File: src/rtl/cdp1802_io_pkg.sv
// rtl/cdp1802_io_pkg.sv - shared constants and state types for the cdp1802 uart port
// Purpose: default I/O port numbers, status byte bit positions, tx/rx FSM states,
//          and the status byte packing helper.
package cdp1802_io_pkg;

   localparam logic [2:0] IO_DATA_PORT = 3'd1;
   localparam logic [2:0] IO_STAT_PORT = 3'd2;

   localparam int ST_RX_READY   = 0;
   localparam int ST_TX_FULL    = 1;
   localparam int ST_TX_IDLE    = 2;
   localparam int ST_RX_OVERRUN = 3;
   localparam int ST_FRAME_ERR  = 4;
   localparam int ST_TX_OVERRUN = 5;

   typedef enum logic [1:0] {
      TX_IDLE,
      TX_START,
      TX_DATA,
      TX_STOP
   } tx_state_e;

   // RX_WAIT_HIGH holds off edge detection after a bad stop bit until the line recovers.
   typedef enum logic [2:0] {
      RX_IDLE,
      RX_START,
      RX_DATA,
      RX_STOP,
      RX_WAIT_HIGH
   } rx_state_e;

   function automatic logic [7:0] make_status(
      input logic rx_ready,
      input logic tx_full,
      input logic tx_idle,
      input logic rx_overrun,
      input logic frame_err,
      input logic tx_overrun
   );
      logic [7:0] s;
      s                = 8'h00;
      s[ST_RX_READY]   = rx_ready;
      s[ST_TX_FULL]    = tx_full;
      s[ST_TX_IDLE]    = tx_idle;
      s[ST_RX_OVERRUN] = rx_overrun;
      s[ST_FRAME_ERR]  = frame_err;
      s[ST_TX_OVERRUN] = tx_overrun;
      return s;
   endfunction

endpackage

File: src/rtl/uart_tx_fifo.sv
// rtl/uart_tx_fifo.sv - synchronous byte FIFO feeding the uart transmitter
// Purpose: DEPTH-entry FIFO (DEPTH power of two, >= 2) with first-word fall-through read.
// Ports:
//   clock, resetq       clock and synchronous active-low reset
//   push, wdata         write request and data; accepted when not full or when popping
//   pop                 read request; rdata is the head entry while not empty
//   rdata               head of queue
//   full, empty         occupancy flags
module uart_tx_fifo #(
   parameter int DEPTH = 4,
   parameter int WIDTH = 8
) (
   input  logic             clock,
   input  logic             resetq,
   input  logic             push,
   input  logic             pop,
   input  logic [WIDTH-1:0] wdata,
   output logic [WIDTH-1:0] rdata,
   output logic             full,
   output logic             empty
);

   localparam int AW = $clog2(DEPTH);

   logic [WIDTH-1:0] mem_q [DEPTH];
   logic [AW-1:0]    wr_ptr_q, wr_ptr_d;
   logic [AW-1:0]    rd_ptr_q, rd_ptr_d;
   logic [AW:0]      count_q, count_d;
   logic             do_push, do_pop;

   assign empty   = (count_q == '0);
   assign full    = (count_q == (AW+1)'(DEPTH));
   assign rdata   = mem_q[rd_ptr_q];

   // A push on a full FIFO still lands if the head leaves in the same cycle.
   assign do_pop  = pop && !empty;
   assign do_push = push && (!full || do_pop);

   always_comb begin
      wr_ptr_d = wr_ptr_q;
      rd_ptr_d = rd_ptr_q;
      count_d  = count_q;
      if (do_push) wr_ptr_d = wr_ptr_q + AW'(1);
      if (do_pop)  rd_ptr_d = rd_ptr_q + AW'(1);
      case ({do_push, do_pop})
         2'b10:   count_d = count_q + (AW+1)'(1);
         2'b01:   count_d = count_q - (AW+1)'(1);
         default: count_d = count_q;
      endcase
   end

   always_ff @(posedge clock) begin
      if (!resetq) begin
         wr_ptr_q <= '0;
         rd_ptr_q <= '0;
         count_q  <= '0;
      end else begin
         wr_ptr_q <= wr_ptr_d;
         rd_ptr_q <= rd_ptr_d;
         count_q  <= count_d;
      end
   end

   always_ff @(posedge clock) begin
      if (do_push) mem_q[wr_ptr_q] <= wdata;
   end

endmodule

File: src/rtl/cdp1802_uart_port.sv
// rtl/cdp1802_uart_port.sv - cdp1802 I/O-bus responder with 8N1 uart
// Purpose: OUT DATA_PORT queues a tx byte, INP DATA_PORT reads rx data,
//          INP STAT_PORT reads status, OUT STAT_PORT writes control (bit0 loopback).
// Ports:
//   clock, resetq                  clock and synchronous active-low reset
//   io_n, io_inp, io_out, io_dout  core I/O bus request
//   io_din                         read data to core (0 unless a matching INP)
//   ef                             {0, 0, tx_full, rx_ready} to core EF inputs
//   rxd, txd                       serial lines, idle high
module cdp1802_uart_port
   import cdp1802_io_pkg::*;
#(
   parameter int         CLKS_PER_BIT = 16,
   parameter int         TX_DEPTH     = 4,
   parameter logic [2:0] DATA_PORT    = IO_DATA_PORT,
   parameter logic [2:0] STAT_PORT    = IO_STAT_PORT
) (
   input  logic       clock,
   input  logic       resetq,
   input  logic [2:0] io_n,
   input  logic       io_inp,
   input  logic       io_out,
   input  logic [7:0] io_dout,
   output logic [7:0] io_din,
   output logic [3:0] ef,
   input  logic       rxd,
   output logic       txd
);

   localparam int            BW        = $clog2(CLKS_PER_BIT);
   localparam logic [BW-1:0] BAUD_LAST = BW'(CLKS_PER_BIT - 1);
   localparam logic [BW-1:0] HALF_LAST = BW'(CLKS_PER_BIT / 2 - 1);

   // bus decode
   logic wr_data, wr_ctrl, rd_data, rd_stat;
   assign wr_data = io_out && (io_n == DATA_PORT);
   assign wr_ctrl = io_out && (io_n == STAT_PORT);
   assign rd_data = io_inp && (io_n == DATA_PORT);
   assign rd_stat = io_inp && (io_n == STAT_PORT);

   // tx fifo
   logic       fifo_pop, fifo_full, fifo_empty;
   logic [7:0] fifo_rdata;

   uart_tx_fifo #(
      .DEPTH (TX_DEPTH),
      .WIDTH (8)
   ) u_tx_fifo (
      .clock  (clock),
      .resetq (resetq),
      .push   (wr_data),
      .pop    (fifo_pop),
      .wdata  (io_dout),
      .rdata  (fifo_rdata),
      .full   (fifo_full),
      .empty  (fifo_empty)
   );

   // tx serializer
   tx_state_e     tx_state_q, tx_state_d;
   logic [BW-1:0] tx_baud_q, tx_baud_d;
   logic [2:0]    tx_bit_q, tx_bit_d;
   logic [7:0]    tx_shift_q, tx_shift_d;

   always_comb begin
      tx_state_d = tx_state_q;
      tx_baud_d  = tx_baud_q;
      tx_bit_d   = tx_bit_q;
      tx_shift_d = tx_shift_q;
      fifo_pop   = 1'b0;
      case (tx_state_q)
         TX_IDLE: begin
            if (!fifo_empty) begin
               fifo_pop   = 1'b1;
               tx_shift_d = fifo_rdata;
               tx_baud_d  = '0;
               tx_state_d = TX_START;
            end
         end
         TX_START: begin
            if (tx_baud_q == BAUD_LAST) begin
               tx_baud_d  = '0;
               tx_bit_d   = 3'd0;
               tx_state_d = TX_DATA;
            end else begin
               tx_baud_d = tx_baud_q + BW'(1);
            end
         end
         TX_DATA: begin
            if (tx_baud_q == BAUD_LAST) begin
               tx_baud_d  = '0;
               tx_shift_d = {1'b0, tx_shift_q[7:1]};
               if (tx_bit_q == 3'd7) tx_state_d = TX_STOP;
               else                  tx_bit_d   = tx_bit_q + 3'd1;
            end else begin
               tx_baud_d = tx_baud_q + BW'(1);
            end
         end
         TX_STOP: begin
            if (tx_baud_q == BAUD_LAST) begin
               tx_baud_d = '0;
               // Chain straight into the next start bit so queued bytes leave gap-free.
               if (!fifo_empty) begin
                  fifo_pop   = 1'b1;
                  tx_shift_d = fifo_rdata;
                  tx_state_d = TX_START;
               end else begin
                  tx_state_d = TX_IDLE;
               end
            end else begin
               tx_baud_d = tx_baud_q + BW'(1);
            end
         end
         default: tx_state_d = TX_IDLE;
      endcase
   end

   always_comb begin
      case (tx_state_q)
         TX_START: txd = 1'b0;
         TX_DATA:  txd = tx_shift_q[0];
         default:  txd = 1'b1;
      endcase
   end

   // rx synchronizer and edge detect
   logic loopback_q, loopback_d;
   logic rx_sync1_q, rx_sync2_q, rx_prev_q;
   logic rx_in, rx_fall;

   assign rx_in   = loopback_q ? txd : rxd;
   assign rx_fall = rx_prev_q && !rx_sync2_q;

   // rx deserializer
   rx_state_e     rx_state_q, rx_state_d;
   logic [BW-1:0] rx_baud_q, rx_baud_d;
   logic [2:0]    rx_bit_q, rx_bit_d;
   logic [7:0]    rx_shift_q, rx_shift_d;
   logic          rx_done, rx_ferr;

   always_comb begin
      rx_state_d = rx_state_q;
      rx_baud_d  = rx_baud_q;
      rx_bit_d   = rx_bit_q;
      rx_shift_d = rx_shift_q;
      rx_done    = 1'b0;
      rx_ferr    = 1'b0;
      case (rx_state_q)
         RX_IDLE: begin
            if (rx_fall) begin
               rx_baud_d  = '0;
               rx_state_d = RX_START;
            end
         end
         RX_START: begin
            // Mid start bit: a high line here means the falling edge was noise.
            if (rx_baud_q == HALF_LAST) begin
               rx_baud_d = '0;
               if (rx_sync2_q) begin
                  rx_state_d = RX_IDLE;
               end else begin
                  rx_bit_d   = 3'd0;
                  rx_state_d = RX_DATA;
               end
            end else begin
               rx_baud_d = rx_baud_q + BW'(1);
            end
         end
         RX_DATA: begin
            if (rx_baud_q == BAUD_LAST) begin
               rx_baud_d  = '0;
               rx_shift_d = {rx_sync2_q, rx_shift_q[7:1]};
               if (rx_bit_q == 3'd7) rx_state_d = RX_STOP;
               else                  rx_bit_d   = rx_bit_q + 3'd1;
            end else begin
               rx_baud_d = rx_baud_q + BW'(1);
            end
         end
         RX_STOP: begin
            if (rx_baud_q == BAUD_LAST) begin
               rx_baud_d = '0;
               if (rx_sync2_q) begin
                  rx_done    = 1'b1;
                  rx_state_d = RX_IDLE;
               end else begin
                  rx_ferr    = 1'b1;
                  rx_state_d = RX_WAIT_HIGH;
               end
            end else begin
               rx_baud_d = rx_baud_q + BW'(1);
            end
         end
         RX_WAIT_HIGH: begin
            if (rx_sync2_q) rx_state_d = RX_IDLE;
         end
         default: rx_state_d = RX_IDLE;
      endcase
   end

   // rx holding register and sticky flags
   logic [7:0] rx_data_q, rx_data_d;
   logic       rx_ready_q, rx_ready_d;
   logic       rx_ovr_q, rx_ovr_d;
   logic       ferr_q, ferr_d;
   logic       tx_ovr_q, tx_ovr_d;
   logic       rx_ovr_set, tx_ovr_set;

   always_comb begin
      rx_data_d  = rx_data_q;
      rx_ready_d = rx_ready_q;
      rx_ovr_set = 1'b0;
      if (rx_done) begin
         // A read in the same cycle frees the holder, so the new byte is kept.
         if (!rx_ready_q || rd_data) begin
            rx_data_d  = rx_shift_q;
            rx_ready_d = 1'b1;
         end else begin
            rx_ovr_set = 1'b1;
         end
      end else if (rd_data) begin
         rx_ready_d = 1'b0;
      end
   end

   assign tx_ovr_set = wr_data && fifo_full && !fifo_pop;

   // Status read clears the sticky bits, but an event landing on the same edge survives.
   assign rx_ovr_d   = rx_ovr_set || (rx_ovr_q && !rd_stat);
   assign ferr_d     = rx_ferr    || (ferr_q   && !rd_stat);
   assign tx_ovr_d   = tx_ovr_set || (tx_ovr_q && !rd_stat);
   assign loopback_d = wr_ctrl ? io_dout[0] : loopback_q;

   always_ff @(posedge clock) begin
      if (!resetq) begin
         tx_state_q <= TX_IDLE;
         tx_baud_q  <= '0;
         tx_bit_q   <= 3'd0;
         tx_shift_q <= 8'h00;
         rx_state_q <= RX_IDLE;
         rx_baud_q  <= '0;
         rx_bit_q   <= 3'd0;
         rx_shift_q <= 8'h00;
         rx_sync1_q <= 1'b1;
         rx_sync2_q <= 1'b1;
         rx_prev_q  <= 1'b1;
         rx_data_q  <= 8'h00;
         rx_ready_q <= 1'b0;
         rx_ovr_q   <= 1'b0;
         ferr_q     <= 1'b0;
         tx_ovr_q   <= 1'b0;
         loopback_q <= 1'b0;
      end else begin
         tx_state_q <= tx_state_d;
         tx_baud_q  <= tx_baud_d;
         tx_bit_q   <= tx_bit_d;
         tx_shift_q <= tx_shift_d;
         rx_state_q <= rx_state_d;
         rx_baud_q  <= rx_baud_d;
         rx_bit_q   <= rx_bit_d;
         rx_shift_q <= rx_shift_d;
         rx_sync1_q <= rx_in;
         rx_sync2_q <= rx_sync1_q;
         rx_prev_q  <= rx_sync2_q;
         rx_data_q  <= rx_data_d;
         rx_ready_q <= rx_ready_d;
         rx_ovr_q   <= rx_ovr_d;
         ferr_q     <= ferr_d;
         tx_ovr_q   <= tx_ovr_d;
         loopback_q <= loopback_d;
      end
   end

   // bus read side
   logic [7:0] status;
   assign status = make_status(rx_ready_q, fifo_full,
                               fifo_empty && (tx_state_q == TX_IDLE),
                               rx_ovr_q, ferr_q, tx_ovr_q);

   always_comb begin
      io_din = 8'h00;
      if (rd_data)      io_din = rx_data_q;
      else if (rd_stat) io_din = status;
   end

   assign ef = {2'b00, fifo_full, rx_ready_q};

endmodule

File: config.mk
export PLATFORM = ihp-sg13g2
export DESIGN_NAME = cdp1802_uart_port
export DESIGN_NICKNAME = d
export VERILOG_FILES = /design/src/rtl/cdp1802_io_pkg.sv /design/src/rtl/uart_tx_fifo.sv /design/src/rtl/cdp1802_uart_port.sv
export SDC_FILE = /design/constraint.sdc
export NUM_CORES = 1
export LEC_CHECK = 0
export BUFFER_PORTS_ARGS = -buffer_cell sg13g2_buf_2
export CELL_PAD_IN_SITES_DETAIL_PLACEMENT = 0
export CELL_PAD_IN_SITES_GLOBAL_PLACEMENT = 2
export CORE_MARGIN = 17
export CORE_UTILIZATION = 43
export CTS_BUF_LIST = sg13g2_buf_4 sg13g2_buf_8 sg13g2_buf_16
export CTS_CLUSTER_SIZE = 4
export DETAILED_ROUTE_END_ITERATION = 12
export PLACE_DENSITY = 0.86
export SLEW_MARGIN = 25
export SYNTH_ARGS = -nofsm -noshare
export SYNTH_HDL_FRONTEND = slang
export SYNTH_HIERARCHICAL = 1
export SYNTH_SLANG_ARGS = --single-unit
File: constraint.sdc
create_clock -name clock -period 2.1 [get_ports clock]
set_clock_uncertainty 0.1 [all_clocks]
set_input_delay 0.315 -clock clock [delete_from_list [all_inputs] [get_ports clock]]
set_output_delay 0.315 -clock clock [all_outputs]
set_load 0.02 [all_outputs]
File: ihp-sg13g2_excerpts/config.mk
# Excerpt of ihp-sg13g2/config.mk
# A value set with ?= is a default, which the design's own settings replace.
export DONT_USE_CELLS += \
sg13g2_lgcp_1 \
sg13g2_sighold \
sg13g2_slgcp_1 \
sg13g2_dfrbp_2
export CORE_MARGIN ?= 17.5
export PLACE_DENSITY ?= 0.65
export MIN_ROUTING_LAYER    ?= Metal2
export MAX_ROUTING_LAYER    ?= Metal5
File: ihp-sg13g2_excerpts/tech.lef
# Excerpt of ihp-sg13g2/lef/sg13g2_tech.lef
LAYER Metal1
  TYPE ROUTING ;
  DIRECTION HORIZONTAL ;
  PITCH 0.42 ;
  WIDTH 0.16 ;
END Metal1
LAYER Metal2
  TYPE ROUTING ;
  DIRECTION VERTICAL ;
  PITCH 0.48 ;
  WIDTH 0.20 ;
END Metal2
LAYER Metal3
  TYPE ROUTING ;
  DIRECTION HORIZONTAL ;
  PITCH 0.42 ;
  WIDTH 0.20 ;
END Metal3
LAYER Metal4
  TYPE ROUTING ;
  DIRECTION VERTICAL ;
  PITCH 0.48 ;
  WIDTH 0.20 ;
END Metal4
LAYER Metal5
  TYPE ROUTING ;
  DIRECTION HORIZONTAL ;
  PITCH 0.42 ;
  WIDTH 0.20 ;
END Metal5
# Excerpt of ihp-sg13g2/lef/sg13g2_stdcell.lef
SITE CoreSite
  CLASS CORE ;
  SIZE 0.48 BY 3.78 ;
END CoreSite
File: ihp-sg13g2_excerpts/setRC.tcl
# Excerpt of ihp-sg13g2/setRC.tcl
# Resistance in kohm and capacitance in pF, per um of wire. Final timing uses extracted values instead.
set_layer_rc -layer Metal2 -resistance 2.53519E-03 -capacitance 1.69121E-04
set_layer_rc -layer Metal3 -resistance 1.54329E-03 -capacitance 1.82832E-04
set_layer_rc -layer Metal4 -resistance 6.31424E-04 -capacitance 1.66454E-04
set_layer_rc -layer Metal5 -resistance 6.84051E-04 -capacitance 8.57431E-05
set_wire_rc -signal -resistance 2.07259E-03 -capacitance 1.73072E-04
set_wire_rc -clock -resistance 2.48603E-03 -capacitance 1.44812E-04
File: ihp-sg13g2_excerpts/cells.lib
/* An excerpt, not the whole library; the values are those that the flow read. It holds, for a
   selection of cell families, the type with the most instances after synthesis of the first run.
   Some cells of the worst setup path after layout of the first run are included. Some of that
   path's arcs have their delay table, with only the index points near the path's slews and loads.
   Where several tables fit an arc's edges, the slowest sets its delay; tables that set no delay on
   this path are left out. Everything else is left out. */
/* ihp-sg13g2/lib/sg13g2_stdcell_typ_1p20V_25C.lib */
library (sg13g2_stdcell_typ_1p20V_25C) {
  delay_model : table_lookup;
  capacitive_load_unit (1,pf);
  leakage_power_unit : "1pW";
  time_unit : "1ns";
  voltage_unit : "1V";
  nom_temperature : 25;
  nom_voltage : 1.2;
  operating_conditions (sg13g2_stdcell_typ_1p20V_25C) {
    process : 1;
    temperature : 25;
    voltage : 1.2;
  }
  lu_table_template (TIMING_DELAY_7x7ds1) {
    variable_1 : input_net_transition;
    variable_2 : total_output_net_capacitance;
  }
  cell (sg13g2_a22oi_1) {
    area : 10.8486;
    pin (Y) {
      direction : "output";
      function : "!((A1*A2)+(B1*B2))";
      max_capacitance : 0.3;
      timing () {
        related_pin : "B1";
        timing_sense : negative_unate;
        timing_type : combinational;
        when : "(A1 * !A2)";
        cell_fall (TIMING_DELAY_7x7ds1) {
          index_1 ("0.174, 0.3294");
          index_2 ("0.001, 0.0234");
          values ( \
            "0.0807496, 0.201356", \
            "0.101953, 0.253105" \
          );
        }
      }
    }
    pin (A1) {
      direction : "input";
      capacitance : 0.00310361;
    }
    pin (A2) {
      direction : "input";
      capacitance : 0.00309569;
    }
    pin (B1) {
      direction : "input";
      capacitance : 0.00303787;
    }
    pin (B2) {
      direction : "input";
      capacitance : 0.00301539;
    }
  }
  cell (sg13g2_buf_2) {
    area : 9.072;
    pin (X) {
      direction : "output";
      function : "A";
      max_capacitance : 0.6;
      timing () {
        related_pin : "A";
        timing_sense : positive_unate;
        timing_type : combinational;
        cell_rise (TIMING_DELAY_7x7ds1) {
          index_1 ("0.0186, 0.0966, 0.174");
          index_2 ("0.001, 0.0468");
          values ( \
            "0.0560683, 0.126202", \
            "0.0935084, 0.164723", \
            "0.117733, 0.190429" \
          );
        }
      }
    }
    pin (A) {
      direction : "input";
      capacitance : 0.00261926;
    }
  }
  cell (sg13g2_dfrbpq_1) {
    area : 48.9888;
    cell_leakage_power : 510.516;
    pin (Q) {
      direction : "output";
      function : "IQ";
      max_capacitance : 0.3;
      timing () {
        related_pin : "CLK";
        timing_sense : non_unate;
        timing_type : rising_edge;
        cell_fall (TIMING_DELAY_7x7ds1) {
          index_1 ("0.0186, 0.0966");
          index_2 ("0.001, 0.0234, 0.039, 0.0648");
          values ( \
            "0.154285, 0.209118, 0.243731, 0.300859", \
            "0.191894, 0.246853, 0.281603, 0.338701" \
          );
        }
      }
    }
    pin (CLK) {
      direction : "input";
      capacitance : 0.00276968;
    }
    pin (D) {
      direction : "input";
      capacitance : 0.00141962;
    }
    pin (RESET_B) {
      direction : "input";
      capacitance : 0.00508666;
    }
    ff (IQ,IQN) {
      clear : "RESET_B'";
      clocked_on : "CLK";
      next_state : "D";
    }
  }
  cell (sg13g2_inv_1) {
    area : 5.4432;
    pin (Y) {
      direction : "output";
      function : "!(A)";
      max_capacitance : 0.3;
      timing () {
        related_pin : "A";
        timing_sense : negative_unate;
        timing_type : combinational;
        cell_rise (TIMING_DELAY_7x7ds1) {
          index_1 ("0.0966, 0.174, 0.3294");
          index_2 ("0.001, 0.0234");
          values ( \
            "0.0398334, 0.127379", \
            "0.0494593, 0.16103", \
            "0.06145, 0.213087" \
          );
        }
        cell_fall (TIMING_DELAY_7x7ds1) {
          index_1 ("0.174, 0.3294, 0.6408");
          index_2 ("0.001, 0.0234");
          values ( \
            "0.0504068, 0.151895", \
            "0.0639681, 0.20284", \
            "0.0825663, 0.278092" \
          );
        }
      }
    }
    pin (A) {
      direction : "input";
      capacitance : 0.00286745;
    }
  }
  cell (sg13g2_mux2_1) {
    area : 18.144;
    cell_leakage_power : 246.339;
    pin (X) {
      direction : "output";
      function : "(!S*A0)+(S*A1)";
      max_capacitance : 0.3;
    }
    pin (A0) {
      direction : "input";
      capacitance : 0.00278055;
    }
    pin (A1) {
      direction : "input";
      capacitance : 0.00288461;
    }
    pin (S) {
      direction : "input";
      capacitance : 0.00505031;
    }
  }
  cell (sg13g2_nor2_1) {
    area : 7.2576;
    cell_leakage_power : 82.9235;
    pin (Y) {
      direction : "output";
      function : "!(A+B)";
      max_capacitance : 0.3;
      timing () {
        related_pin : "A";
        timing_sense : negative_unate;
        timing_type : combinational;
        cell_rise (TIMING_DELAY_7x7ds1) {
          index_1 ("0.0186, 0.0966");
          index_2 ("0.0234, 0.039");
          values ( \
            "0.172917, 0.262696", \
            "0.20404, 0.294121" \
          );
        }
      }
    }
    pin (A) {
      direction : "input";
      capacitance : 0.00304068;
    }
    pin (B) {
      direction : "input";
      capacitance : 0.00291906;
    }
  }
  cell (sg13g2_nor3_2) {
    area : 16.3296;
    pin (Y) {
      direction : "output";
      function : "!(A+B+C)";
      max_capacitance : 0.6;
      timing () {
        related_pin : "A";
        timing_sense : negative_unate;
        timing_type : combinational;
        cell_rise (TIMING_DELAY_7x7ds1) {
          index_1 ("0.0186, 0.0966, 0.174, 0.3294");
          index_2 ("0.001, 0.0468, 0.078");
          values ( \
            "0.0698204, 0.274513, 0.411829", \
            "0.0948904, 0.301871, 0.439684", \
            "0.109775, 0.323608, 0.461461", \
            "0.128533, 0.362803, 0.502901" \
          );
        }
      }
    }
    pin (A) {
      direction : "input";
      capacitance : 0.00575969;
    }
    pin (B) {
      direction : "input";
      capacitance : 0.0057518;
    }
    pin (C) {
      direction : "input";
      capacitance : 0.00557185;
    }
  }
}
---- Yosys cells after proc, flatten, opt, wreduce, memory -nomap -nowiden ----
Memories as Yosys holds them, arrays and structs flattened. A register that Yosys moved wholly into a read port is not among the register bits.
Cells that the tools add are included.
storage, ports and cells
  flip-flop bits (word level) ............. 58
  memory bits (writable) .................. 32
  bits of input ports ..................... 16
  output and inout port bits .............. 13
  logic and storage cells ................. 164
  memories ................................ 1
operators by class
  add/sub/neg operators ................... 8
  equal/unequal tests ..................... 32
  multiplexer cells ....................... 59
  reduce and logical (&&, ||, !) cells .... 44
memory list
  memory           words  bits a word  read ports  clocked after memory_dff  write ports  RTL line            source
  u_tx_fifo.mem_q  4      8            1           1                         1            uart_tx_fifo.sv:25  logic [WIDTH-1:0] mem_q [DEPTH];
operators by type and width
  cell                   count
  $mux W3                14
  $mux W8                4
  $ne A2 B2 Y1 const B   14
  $pmux W8 S3            1
  $mux W4                5
  $pmux W3 S2            3
  $mux W1                17
  $mux W2                8
  $pmux W3 S5            1
  $logic_and A1 B1 Y1    13
  $eq A3 B3 Y1 const B   4
  $pmux W4 S3            1
  $reduce_and A5 Y1      2
  $add A3 B1 Y3 const B  3
  $eq A3 B2 Y1 const B   3
  $add A4 B1 Y4 const B  2
  $eq A4 B4 Y1 const B   2
  $pmux W2 S4            1
  $pmux W4 S2            1
  $reduce_and A2 Y1      4
  $reduce_bool A2 Y1     4
  $eq A2 B2 Y1 const B   3
  $eq A3 B1 Y1 const B   2
  $logic_not A1 Y1       6
  other kinds (16)       25

---- Depth between registers and ports, before layout ----
Gate-level depths: netlist of the first run.
  depth after elaboration ................. 9
  gate-level depth with buffers ........... 8
  gate-level depth less buffers ........... 7

---- By module ----
Netlist of the first run, hierarchy kept.
by module, submodules not included
  module             instances  cells an instance  area each (µm²)  sequential area each (µm²)
  cdp1802_uart_port  1          306                4916.7           2498.4
  uart_tx_fifo       1          133                3436.4           2008.5

---- Worst setup path before layout of the first run ----
Ideal clock, no wire load.
  kind .................................... register to register
  start ................................... register tx_baud_q[0]
  end ..................................... memory u_tx_fifo.mem_q[0][0]
  library setup time ...................... 0.122 ns
  arrival ................................. 1.448 ns
  required time ........................... 1.878 ns
  slack ................................... 0.430 ns
  stages on the path, launching flop included .. 8
  buffers on the path ..................... 0
  clock period less this slack ............ 1.670 ns
  path through ............................ dfrbpq_1 and4_1 nand3_1 a21oi_1 or2_1 o21ai_1 nor3_2 mux2_1
between the ends
  longest elaborated chain between the ends .. 8
ends and longest elaborated chain
  element                        RTL line                  source
  start, declared                cdp1802_uart_port.sv:61   logic [BW-1:0] tx_baud_q, tx_baud_d;
  start signal, assigned         cdp1802_uart_port.sv:254  tx_baud_q <= tx_baud_d;
  $eq A4 B4 Y1                   cdp1802_uart_port.sv:100  if (tx_baud_q == BAUD_LAST) begin
  $mux W1                        cdp1802_uart_port.sv:100
  $pmux W1 S2                    cdp1802_uart_port.sv:71   case (tx_state_q)
  via fifo_pop                   cdp1802_uart_port.sv:42   logic fifo_pop, fifo_full, fifo_empty;
  $logic_and A1 B1 Y1            uart_tx_fifo.sv:36        assign do_pop = pop && !empty;
  $logic_or A1 B1 Y1             uart_tx_fifo.sv:37        assign do_push = push && (!full || do_pop);
  $logic_and A1 B1 Y1            uart_tx_fifo.sv:37
  $mux W1                        uart_tx_fifo.sv:65        if (do_push) mem_q[wr_ptr_q] <= wdata;
  $mux W1 (not written as such)  uart_tx_fifo.sv:65
  end, declared                  uart_tx_fifo.sv:25
The timed path passes the listed nets, and every way through them passes these cells.

---- Final worst setup path of the first run ----
  start ................................... register u_tx_fifo.count_q[2]
  end ..................................... output port io_din[2]
between the ends
  longest elaborated chain between the ends .. 4
ends and longest elaborated chain
  element                 RTL line                  source
  start, declared         uart_tx_fifo.sv:28        logic [AW:0] count_q, count_d;
  start signal, assigned  uart_tx_fifo.sv:60        count_q <= count_d;
  $logic_not A3 Y1        uart_tx_fifo.sv:31        assign empty = (count_q == '0);
  via fifo_empty          cdp1802_uart_port.sv:42
  $logic_and A1 B1 Y1     cdp1802_uart_port.sv:276  fifo_empty && (tx_state_q == TX_IDLE),
  $mux W6                 cdp1802_uart_port.sv:282  else if (rd_stat) io_din = status;
  $mux W8                 cdp1802_uart_port.sv:281  if (rd_data) io_din = rx_data_q;
  end, declared           cdp1802_uart_port.sv:24   output logic [7:0] io_din,
The timed path passes the listed nets, and every way through them passes these cells.

---- The excerpt's cells in the synthesized netlist of the first run ----
cells by type
  library cell                   count  area of all instances (µm²)
  dfrbpq_1                       92     4507.0
  mux2_1                         50     907.2
  nor2_1                         42     304.8
  inv_1                          16     87.1
  a22oi_1                        10     108.5
  buf_2                          4      36.3
  nor3_2                         2      32.7
  types not in the excerpt (29)  223    2369.6
  all cells                      439    8353.1

---- Cell delays on the worst setup path of the routed design of the first run ----
Extracted parasitics: loads include the wires, and delays are computed at the effective capacitance, not at the whole load.
start of the path
  kind .................................... register to output
  clock arrival at the launching flip-flop .. 0.2927 ns
arcs
  library cell  timing arc  edges         input wire delay (ns)  input transition (ns)  fanout  load (pF)  cell delay (ns)
  dfrbpq_1      CLK to Q    rise to fall  0.0000                 0.0292                 7       0.0367     0.2436
  nor3_2        A to Y      fall to rise  0.0002                 0.1175                 6       0.0292     0.2271
  inv_1         A to Y      rise to fall  0.0005                 0.2152                 2       0.0092     0.0949
  nor2_1        A to Y      fall to rise  0.0000                 0.0682                 5       0.0305     0.2331
  a22oi_1       B1 to Y     rise to fall  0.0006                 0.2622                 1       0.0068     0.1284
  inv_1         A to Y      fall to rise  0.0001                 0.1159                 1       0.0042     0.0556
  buf_2         A to X      rise to rise  0.0000                 0.0428                 1       0.0235     0.1019
at the end point
  arrival ................................. 1.3793 ns
  required time ........................... 1.6850 ns
  slack ................................... 0.3057 ns

==> out/metrics.cfg, run 1 <==
[power_and_ir_drop]
p_clk_frac = 0.372
vdd_drop_max_mv = 9.53
switching_share = 0.163
p_per_area_mw_per_mm2 = 456
p_leak_nw = 612
p_int_w = 0.00378
power_switching_w = 0.000739
seqPwrFrac = 0.558
pwr-share-comb = 0.071

[drt]
wl_um = 13500
vias_per_cell = 5.67
route.detailed.wl_per_inst_um = 23.6
first_iter_violations = 132
route.metal4.wl_um = 150
drt-metal2-wl_um = 7360
drt_first_pass_iters = 4
drc_errors = 0
ant_nets = 0
metal3_length_um = 5990
vias = 3249

[clock_network]
cts_buffer_depth = 2
cts_hold_buf = 0
cts-htree-levels = 4
post_cts_resized = 0
clockRootBuffer = buf_8
tritoncts = built
insertion_delay_ps = 300
cts.sinks = 92
cts_buffers = 17
post-cts-setup-buffer-count = 0
clk_pin_slew_ps = 30

[floorplanning]
tap_cells = 0
rows = 36
dieArea_mm2 = 0.0301
die_height_um = 173
io_pins = 29
die_w_um = 173
core_mm2 = 0.0189
start_util = 0.443

[grt]
grt_max_degree = 17
grt_pass1_vias = 3403
grt_pass1_wl_um = 21700
overflow = 0
antenna_found_initial = 0
gr-usage-all-layers = 0.0629

[sta]
fin_tns_setup_ps = 0
fmax_mhz = 557
setup_viol = 0
min_period_ps = 1790
max-slew-margin-rel = 0.831
drv_fanout = 1
finalCritPeriodShare = 0.854
fin_hold_ws_ps = 137
timing_hold_violations_final = 0
setup_ws_ps = 306
tightest_slew_ps = 423
slew_violations = 0
rsz0062_at_grt = no

[min_path]
min_from = io_dout[3]
hold_depth = 2
hp-class = input port to flop
hold_end = u_tx_fifo/mem_q[0][3]$_DFFE_PP_

[layout]
mostFrequentLayoutCells = dfrbpq_1, tiehi, mux2_1
antenna_cells = 0
drive_gt1_frac = 0.0873
synthToLayoutAreaGrowth_pct = 18.8
fin_nets = 587
stdcell_area_mm2 = 0.00992
instances_no_fill = 573

[synth]
yosys.cell_types.count = 36
syn_area_mm2 = 0.00835
yosysTopAreaCell = dfrbpq_1
ys_seq_area_frac = 0.540
synth_ff_type = dfrbpq_1
synth_top_cell_area_share = 0.540
synth.avg_cell_area_um2 = 19.0
yosysWarnings = 4
yosys-top-cells-area = dfrbpq_1, mux2_1, mux4_1
synthCells = 439
synth-seq-cells = 92

[setup_path]
r2r_end = u_tx_fifo/mem_q[0][6]$_DFFE_PP_
crit_arrival_ps = 1380
worst-path-buf-inv = 3
required_ps = 1680
crit_top_cell = inv_1
startpoint_type = flop
crit_family = simple AND/OR/NAND/NOR gates
worstRegToRegCells = 7
worstReg2RegStart = tx_baud_q[0]$_SDFFE_PN0P_
crit_type = flop to output port
crit_path_max_fanout = 7
crit_path_max_incr_delay_ps = 240
cp_slowest_cell = dfrbpq_1
reg2reg_slack_ps = 340
cp-end-kind = output port
crit_chain = nor3_2 -> inv_1 -> nor2_1 -> a22oi_1 -> inv_1 -> buf_2

[run]
cap_violations = 0

[placement]
dp.cells = 552
hpwl_um = 10100
place_area_mm2 = 0.00915
portBuffers = 26
pre_cts_slack_ps = 342
place.gp.congestion = 0.486

[outcome]
violations = max-fanout violations
status = finished, violations left

[cell families (layout without fill, tap and decap cells)]
kind of cell | after synthesis | count (layout) | share of synthesized area
AO/OA/AOI/OAI | 72 | 72 | 0.0816
XOR/XNOR | 8 | 8 | 0.0139
buffers and inverters | 38 | 81 | 0.0387
flip-flops | 92 | 92 | 0.540
multiplexers | 58 | 58 | 0.145
other | 3 | 94 | 0.00261
AND/OR/NAND/NOR | 168 | 168 | 0.179
[through the flow]
stage	power (W)	util
6_report	0.00452	0.526
5_1_grt	0.00468	0.526
3_5_place_dp	0.00286	0.485
3_3_place_gp	0.00286	0.485
2_1_floorplan	0.00279	-
4_1_cts	0.00456	0.525
[worst max-delay path by stage]
stage	from	to	slack, ps	cells past startpoint
detailed placement	tx_baud_q[0]$_SDFFE_PN0P_	u_tx_fifo/mem_q[0][2]$_DFFE_PP_	340	7
finish	u_tx_fifo/count_q[2]$_SDFFE_PN0P_	io_din[2]	310	6
global placement	tx_baud_q[0]$_SDFFE_PN0P_	u_tx_fifo/mem_q[2][3]$_DFFE_PP_	400	7
CTS	u_tx_fifo/count_q[2]$_SDFFE_PN0P_	io_din[2]	130	6
global route	u_tx_fifo/count_q[2]$_SDFFE_PN0P_	io_din[2]	140	6
floorplan	tx_baud_q[0]$_SDFFE_PN0P_	u_tx_fifo/mem_q[0][0]$_DFFE_PP_	430	7
[routing by layer]
layer / up-vias / part of all wire / track usage
Metal4: 0 / 0.011 / 0
Metal1: 1785 / - / -
Metal3: 28 / 0.44 / 0.100
Metal2: 1436 / 0.55 / 0.159
Metal5: - / 0 / 0
[synth_stat cells, types with 3 or more instances]
cell type / number
or3_1: 4
nor2_1: 42
buf_2: 4
nand2_1: 26
xor2_1: 3
a21oi_1: 30
buf_1: 14
mux2_1: 50
o21ai_1: 30
and2_1: 25
nand4_1: 5
dfrbpq_1: 92
nand3_1: 9
nand2b_1: 14
nor2b_1: 9
nor3_1: 15
inv_1: 16
or2_1: 3
mux4_1: 8
nand3b_1: 5
xnor2_1: 5
a22oi_1: 10
[layout make-up]
class | instances | area [um2]
flip-flops and latches | 92 | 4510
repair buffers | 44 | 368
tie cells | 94 | 682
fillers | 1044 | 8950
clock inverters | 4 | 21.8
clock buffers | 17 | 749
inverters | 16 | 87.1
multi-input cells | 306 | 3510
[flip-flops by register name, summed over array words and instances (netlist names), named ones only]
name                count
tx_baud_q               4
tx_shift_q              8
rx_ready_q              1
rx_prev_q               1
rx_baud_q               4
u_tx_fifo/mem_q        32
rx_ovr_q                1
tx_ovr_q                1
ferr_q                  1
rx_shift_q              8
rx_data_q               8
u_tx_fifo/count_q       3
tx_state_q              2
loopback_q              1
rx_bit_q                3
u_tx_fifo/rd_ptr_q      2
rx_sync1_q              1
tx_bit_q                3
rx_state_q              3
rx_sync2_q              1
u_tx_fifo/wr_ptr_q      2
[power groups by stage]
| stage | Clock, W | Combinational (W) | Sequential (W) |
|---|---|---|---|
| after floorplan | 0 | 0.000263 | 0.00253 |
| after global placement | 0 | 0.000317 | 0.00254 |
| after detailed placement | 0 | 0.000316 | 0.00254 |
| after CTS | 0.00172 | 0.000318 | 0.00252 |
| after global routing | 0.00179 | 0.000358 | 0.00253 |
| final | 0.00168 | 0.000319 | 0.00252 |
(Power assumes the default switching activity.)
==> run 2: changes to the inputs <==
Settings changed: ABC_AREA set to 1, CORE_UTILIZATION 43 to 40, PLACE_DENSITY 0.86 to 0.85.
==> out/metrics.cfg, run 2 <==
[synth]
synthCells = 566  ; was 439
yosys-top-cells-area = dfrbpq_1, nand2_1, a21oi_1  ; was dfrbpq_1, mux2_1, mux4_1
synth_top_cell_area_share = 0.521  ; was 0.540
ys_seq_area_frac = 0.521  ; was 0.540
synth.avg_cell_area_um2 = 15.3  ; was 19.0 um2
yosysWarnings = 4  ; unchanged
syn_area_mm2 = 0.00865  ; was 0.00835 mm2
yosysTopAreaCell = dfrbpq_1  ; unchanged
synth_most_common_cell = nand2_1  ; was dfrbpq_1
synth_ff_type = dfrbpq_1  ; unchanged
synth-seq-cells = 92  ; unchanged
yosys.cell_types.count = 34  ; was 36
yosys-top-cells-count = nand2_1, dfrbpq_1, a21oi_1  ; was dfrbpq_1, mux2_1, nor2_1

[grt]
overflow = 0  ; unchanged
antenna_found_initial = 0  ; unchanged
grt_pass1_vias = 3827  ; was 3403
grt_max_degree = 17  ; unchanged
grt_pass1_wl_um = 22400  ; was 21700 um
gr-usage-all-layers = 0.0587  ; was 0.0629

[sta]
timing_hold_violations_final = 0  ; unchanged
setup_viol = 0  ; unchanged
fin_tns_setup_ps = 0  ; unchanged
fmax_mhz = 539  ; was 557 MHz
tightest_slew_ps = 273  ; was 423 ps
rsz0062_at_grt = no  ; unchanged
drv_fanout = 1  ; unchanged
finalCritPeriodShare = 0.883  ; was 0.854
slew_violations = 0  ; unchanged
max-slew-margin-rel = 0.891  ; was 0.831
min_period_ps = 1850  ; was 1790 ps

[placement]
hpwl_um = 10500  ; was 10100 um
place.gp.congestion = 0.463  ; was 0.486
portBuffers = 26  ; unchanged

[clock_network]
cts-htree-levels = 4  ; unchanged
insertion_delay_ps = 300  ; about the same
post_cts_resized = 0  ; unchanged
cts.sinks = 92  ; unchanged
cts_buffers = 17  ; unchanged
clockRootBuffer = buf_8  ; unchanged
clk_pin_slew_ps = 30  ; about the same
cts_buffer_depth = 2  ; unchanged
cts_hold_buf = 0  ; unchanged
tritoncts = built  ; unchanged

[drt]
first_iter_violations = 167  ; was 132
wl_um = 13400  ; was 13500 um
vias_per_cell = 5.27  ; was 5.67
route.metal4.wl_um = 206  ; was 150 um
drt_first_pass_iters = 4  ; unchanged
metal3_length_um = 5700  ; was 5990 um
route.detailed.wl_per_inst_um = 18.8  ; was 23.6 um
vias = 3739  ; was 3249
drc_errors = 0  ; unchanged
ant_nets = 0  ; unchanged
drt-metal2-wl_um = 7440  ; was 7360 um

[min_path]
hold_depth = 3  ; was 2
hp-class = input port to flop  ; unchanged
hold_end = rx_sync1_q$_SDFF_PN1_  ; was u_tx_fifo/mem_q[0][3]$_DFFE_PP_
min_from = rxd  ; was io_dout[3]

[setup_path]
worstReg2RegStart = tx_baud_q[0]$_SDFFE_PN0P_  ; unchanged
required_ps = 2170  ; was 1680 ps
reg2reg_slack_ps = 250  ; was 340 ps
crit_path_max_fanout = 8  ; was 7
r2r_end = u_tx_fifo/mem_q[3][5]$_DFFE_PP_  ; was u_tx_fifo/mem_q[0][6]$_DFFE_PP_
crit_type = flop to flop  ; was flop to output port
startpoint_type = flop  ; unchanged
crit_arrival_ps = 1930  ; was 1380 ps
cp-end-kind = flop  ; was output port
worstRegToRegCells = 11  ; was 7

[power_and_ir_drop]
switching_share = 0.187  ; was 0.163
p_int_w = 0.00393  ; was 0.00378 W
power.total_w = 0.00484  ; was 0.00452 W
power_switching_w = 0.000903  ; was 0.000739 W
p_leak_nw = 714  ; was 612 nW
p_clk_frac = 0.346  ; was 0.372
pwr-share-comb = 0.104  ; was 0.071
seqPwrFrac = 0.550  ; was 0.558
vdd_drop_max_mv = 9.59  ; was 9.53 mV
p_per_area_mw_per_mm2 = 475  ; was 456 mW/mm2

[layout]
antenna_cells = 0  ; unchanged
final_common_cell = nand2_1
largest_reg_flops = 32  ; unchanged
mostFrequentLayoutCells = nand2_1, dfrbpq_1, tiehi  ; was dfrbpq_1, tiehi, mux2_1
multi_input_area_mm2 = 0.00336  ; was 0.00351 mm2
regArea_mm2 = 0.00451  ; unchanged
fillers = 1294  ; was 1044
synthToLayoutAreaGrowth_pct = 17.8  ; was 18.8%
drive_gt1_frac = 0.130  ; was 0.0873
fin_nets = 724  ; was 587
regMostFlops = u_tx_fifo/mem_q  ; unchanged

[floorplanning]
tap_cells = 0  ; unchanged
core_mm2 = 0.0210  ; was 0.0189 mm2
io_pins = 29  ; unchanged
start_util = 0.411  ; was 0.443
rows = 38  ; was 36
die_w_um = 181  ; was 173 um
dieArea_mm2 = 0.0328  ; was 0.0301 mm2
die_height_um = 181  ; was 173 um

[outcome]
violations = max-fanout violations  ; unchanged
status = finished, violations left  ; unchanged

[run]
cap_violations = 0  ; unchanged

run 2: cell families (layout without fill, tap and decap cells):
group	Yosys count	after routing	synth area share
AND/OR/NAND/NOR	238	238	0.235
AO/OA/AOI/OAI	136	136	0.148
buffers and inverters	94	147	0.0881
flip-flops	92	92	0.521
other	3	94	0.00252
XOR/XNOR	2	2	0.00336
multiplexers	1	1	0.00210
run 2: power groups by stage:
stage | clock network, W | logic (W) | registers, W
floorplan | 0 | 0.000436 | 0.00267
detailed placement | 0 | 0.000503 | 0.00268
CTS | 0.00172 | 0.000506 | 0.00266
finish | 0.00168 | 0.000502 | 0.00266
global placement | 0 | 0.000497 | 0.00268
global route | 0.00178 | 0.000580 | 0.00267
run 2: per-stage QoR:
step           hold slack (ps)  utilization  worst slack (ps)  area, um2  cells
3_5_place_dp               165        0.447               218       9390    686
6_report                   108        0.485               246      10200    710
5_1_grt                    107        0.485              6.54      10200    710
3_3_place_gp               158        0.447               306       9390    686
4_1_cts                    103        0.483               206      10200    707
2_1_floorplan              153            -               592       9310    657
run 2: layer usage:
metal   global-route usage  part of all wire  up-vias
Metal5                   0          0.000075        -
Metal4                   0             0.015        2
Metal2               0.149              0.56     1587
Metal1                   -                 -     2108
Metal3              0.0924              0.43       42
run 2: critical path: stages, from the launching register on:
cell and delay, ps:
dfrbpq_1 240, nand4_1 250, nand2_1 140, nand3_1 130, inv_1 100, inv_1 40, nand3_1 60, nand2_2 90
nor3_2 240, buf_1 210, nor2_1 60, a21oi_1 60
run 2: worst max path at each step:
stage	end	depth (start not counted)	slack, ps	start
final	u_tx_fifo/mem_q[3][5]$_DFFE_PP_	11	250	tx_baud_q[0]$_SDFFE_PN0P_
after global routing	u_tx_fifo/mem_q[3][6]$_DFFE_PP_	11	7	tx_baud_q[0]$_SDFFE_PN0P_
after CTS	u_tx_fifo/mem_q[2][6]$_DFFE_PP_	11	210	tx_baud_q[0]$_SDFFE_PN0P_
after detailed placement	u_tx_fifo/mem_q[2][6]$_DFFE_PP_	11	220	tx_baud_q[0]$_SDFFE_PN0P_
after global placement	u_tx_fifo/mem_q[2][5]$_DFFE_PP_	11	310	tx_baud_q[0]$_SDFFE_PN0P_
after floorplan	u_tx_fifo/mem_q[3][4]$_DFFE_PP_	11	590	tx_baud_q[0]$_SDFFE_PN0P_
run 2: layout make-up:
| class | count | area share |
|---|---|---|
| Inverter | 68 | 0.0386 |
| Clock buffer | 17 | 0.0735 |
| Tie cell | 94 | 0.0670 |
| Clock inverter | 4 | 0.00214 |
| Multi-Input combinational cell | 377 | 0.330 |
| Timing Repair Buffer | 58 | 0.0467 |
| Sequential cell | 92 | 0.442 |
run 2: timing repair:
item / CTS / global route
setup endpoints to repair: 0 / 3
hold endpoints to repair: 0 / 0
setup buffers: 0 / 3
==> run 3: changes to the inputs <==
Settings changed: RECOVER_POWER set to 100.
==> out/metrics.cfg, run 3 (synthesis gave the netlist of run 2 again) <==
[grt]
antenna_found_initial = 0  ; unchanged
overflow = 0  ; unchanged
grt_max_degree = 17  ; unchanged
gr-usage-all-layers = 0.0587  ; unchanged
grt_pass1_wl_um = 22400  ; unchanged
grt_pass1_vias = 3827  ; unchanged

[sta]
setup_viol = 0  ; unchanged
min_period_ps = 1830  ; was 1850 ps
drv_fanout = 1  ; unchanged
tightest_slew_ps = 344  ; was 273 ps
fin_tns_setup_ps = 0  ; unchanged
max-slew-margin-rel = 0.863  ; was 0.891
finalCritPeriodShare = 0.871  ; was 0.883
slew_violations = 0  ; unchanged
fmax_mhz = 547  ; was 539 MHz
rsz0062_at_grt = no  ; unchanged
timing_hold_violations_final = 0  ; unchanged

[drt]
metal3_length_um = 5720  ; was 5700 um
ant_nets = 0  ; unchanged
route.detailed.wl_per_inst_um = 18.8  ; about the same
drt-metal2-wl_um = 7430  ; was 7440 um
wl_um = 13400  ; about the same
first_iter_violations = 189  ; was 167
vias_per_cell = 5.30  ; was 5.27
route.metal4.wl_um = 203  ; was 206 um
drt_first_pass_iters = 4  ; unchanged
vias = 3760  ; was 3739
drc_errors = 0  ; unchanged

[run]
cap_violations = 0  ; unchanged

[clock_network]
insertion_delay_ps = 300  ; about the same
clockRootBuffer = buf_8  ; unchanged
tritoncts = built  ; unchanged
cts_hold_buf = 0  ; unchanged
cts_buffer_depth = 2  ; unchanged
clk_pin_slew_ps = 30  ; about the same
cts.sinks = 92  ; unchanged
cts-htree-levels = 4  ; unchanged
cts_buffers = 17  ; unchanged

[placement]
place_area_mm2 = 0.00939  ; unchanged
place.gp.congestion = 0.463  ; unchanged
dp.cells = 686  ; unchanged
portBuffers = 26  ; unchanged
hpwl_um = 10500  ; unchanged

[floorplanning]
io_pins = 29  ; unchanged
die_height_um = 181  ; unchanged
rows = 38  ; unchanged
tap_cells = 0  ; unchanged
core_mm2 = 0.0210  ; unchanged
dieArea_mm2 = 0.0328  ; unchanged
start_util = 0.411  ; unchanged
die_w_um = 181  ; unchanged

[setup_path]
startpoint_type = flop  ; unchanged
required_ps = 2160  ; was 2170 ps
crit_arrival_ps = 1890  ; was 1930 ps
crit_type = flop to flop  ; unchanged
crit_path_max_fanout = 8  ; unchanged
cp-end-kind = flop  ; unchanged
cp_slowest_cell = dfrbpq_1  ; was nand4_1
crit_path_max_incr_delay_ps = 240  ; was 250 ps
crit_chain = nand4_1 -> nand2_1 -> nand3_1 -> inv_1 -> inv_1 -> nand3_1 -> nand2_2 -> nor2_1 -> nand2_1 -> buf_1 -> o21ai_1  ; was nand4_1 -> nand2_1 -> nand3_1 -> inv_1 -> inv_1 -> nand3_1 -> nand2_2 -> nor3_2 -> buf_1 -> nor2_1 -> a21oi_1

[power_and_ir_drop]
p_per_area_mw_per_mm2 = 479  ; was 475 mW/mm2
p_leak_nw = 718  ; was 714 nW
vdd_drop_max_mv = 9.05  ; was 9.59 mV

[layout]
stdcell_area_mm2 = 0.0101  ; was 0.0102 mm2
final_common_cell = nand2_1  ; unchanged
drive_gt1_frac = 0.0761  ; was 0.130
regMostFlops = u_tx_fifo/mem_q  ; unchanged
antenna_cells = 0  ; unchanged
instances_no_fill = 710  ; unchanged
regArea_mm2 = 0.00451  ; unchanged
synthToLayoutAreaGrowth_pct = 16.3  ; was 17.8%
mostFrequentLayoutCells = nand2_1, dfrbpq_1, tiehi  ; unchanged
fin_nets = 724  ; unchanged
multi_input_area_mm2 = 0.00327  ; was 0.00336 mm2
fillers = 1315  ; was 1294
largest_reg_flops = 32  ; unchanged

[min_path]
hp-class = input port to flop  ; unchanged

[outcome]
status = finished, violations left  ; unchanged
violations = max-fanout violations  ; unchanged

[run 3: worst max-delay path: cells and delay by family (launching register included)]
| kind | cells | cell delay (ps) |
|---|---|---|
| buffers and inverters | 3 | 320 |
| AND/OR/NAND/NOR | 7 | 910 |
| AO/OA/AOI/OAI | 1 | 120 |
| flip-flops | 1 | 240 |
[run 3: routing by layer]
metal | vias to the layer above | GRT usage | part of all wire
Metal1 | 2104 | - | -
Metal2 | 1615 | 0.149 | 0.56
Metal3 | 41 | 0.0924 | 0.43
Metal4 | 0 | 0 | 0.015
Metal5 | - | 0 | 0
[run 3: cell type report]
| type | instances | area share |
|---|---|---|
| Multi-Input combinational cell | 377 | 0.325 |
| Clock inverter | 4 | 0.00216 |
| Tie cell | 94 | 0.0678 |
| Inverter | 68 | 0.0382 |
| Clock buffer | 17 | 0.0745 |
| Sequential cell | 92 | 0.448 |
| Timing Repair Buffer | 58 | 0.0444 |
[run 3: power by group]
group	internal (W)	switching, W	total, W
sequential	0.00259	0.0000653	0.00266
clock	0.00115	0.000530	0.00168
combinational	0.000188	0.000299	0.000488
total	0.00393	0.000894	0.00482
[run 3: final timing paths]
path / start / to / slack [ps] / cells past startpoint
setup reg to reg: tx_baud_q[0]$_SDFFE_PN0P_ / u_tx_fifo/mem_q[1][3]$_DFFE_PP_ / 270 / 11
hold / removal: rxd / rx_sync1_q$_SDFF_PN1_ / 110 / 3
setup / recovery: tx_baud_q[0]$_SDFFE_PN0P_ / u_tx_fifo/mem_q[1][3]$_DFFE_PP_ / 270 / 11
hold reg to reg: rx_sync1_q$_SDFF_PN1_ / rx_sync2_q$_SDFF_PN1_ / 170 / 1
[run 3: metrics by stage]
| step | total power, W | util | setup WS (ps) | hold WS [ps] |
|---|---|---|---|---|
| finish | 0.00482 | 0.478 | 271 | 111 |
| global route | 0.00502 | 0.478 | 49.4 | 107 |
| CTS | 0.00488 | 0.483 | 206 | 103 |
| detailed placement | 0.00318 | 0.447 | 218 | 165 |
| global placement | 0.00318 | 0.447 | 306 | 158 |
| floorplan | 0.00310 | - | 592 | 153 |
[run 3: repair_timing]
item                       in CTS  in global routing
gates resized for setup         0                  0
setup endpoints to repair       0                  3
setup buffers                   0                  3
hold endpoints to repair        0                  0
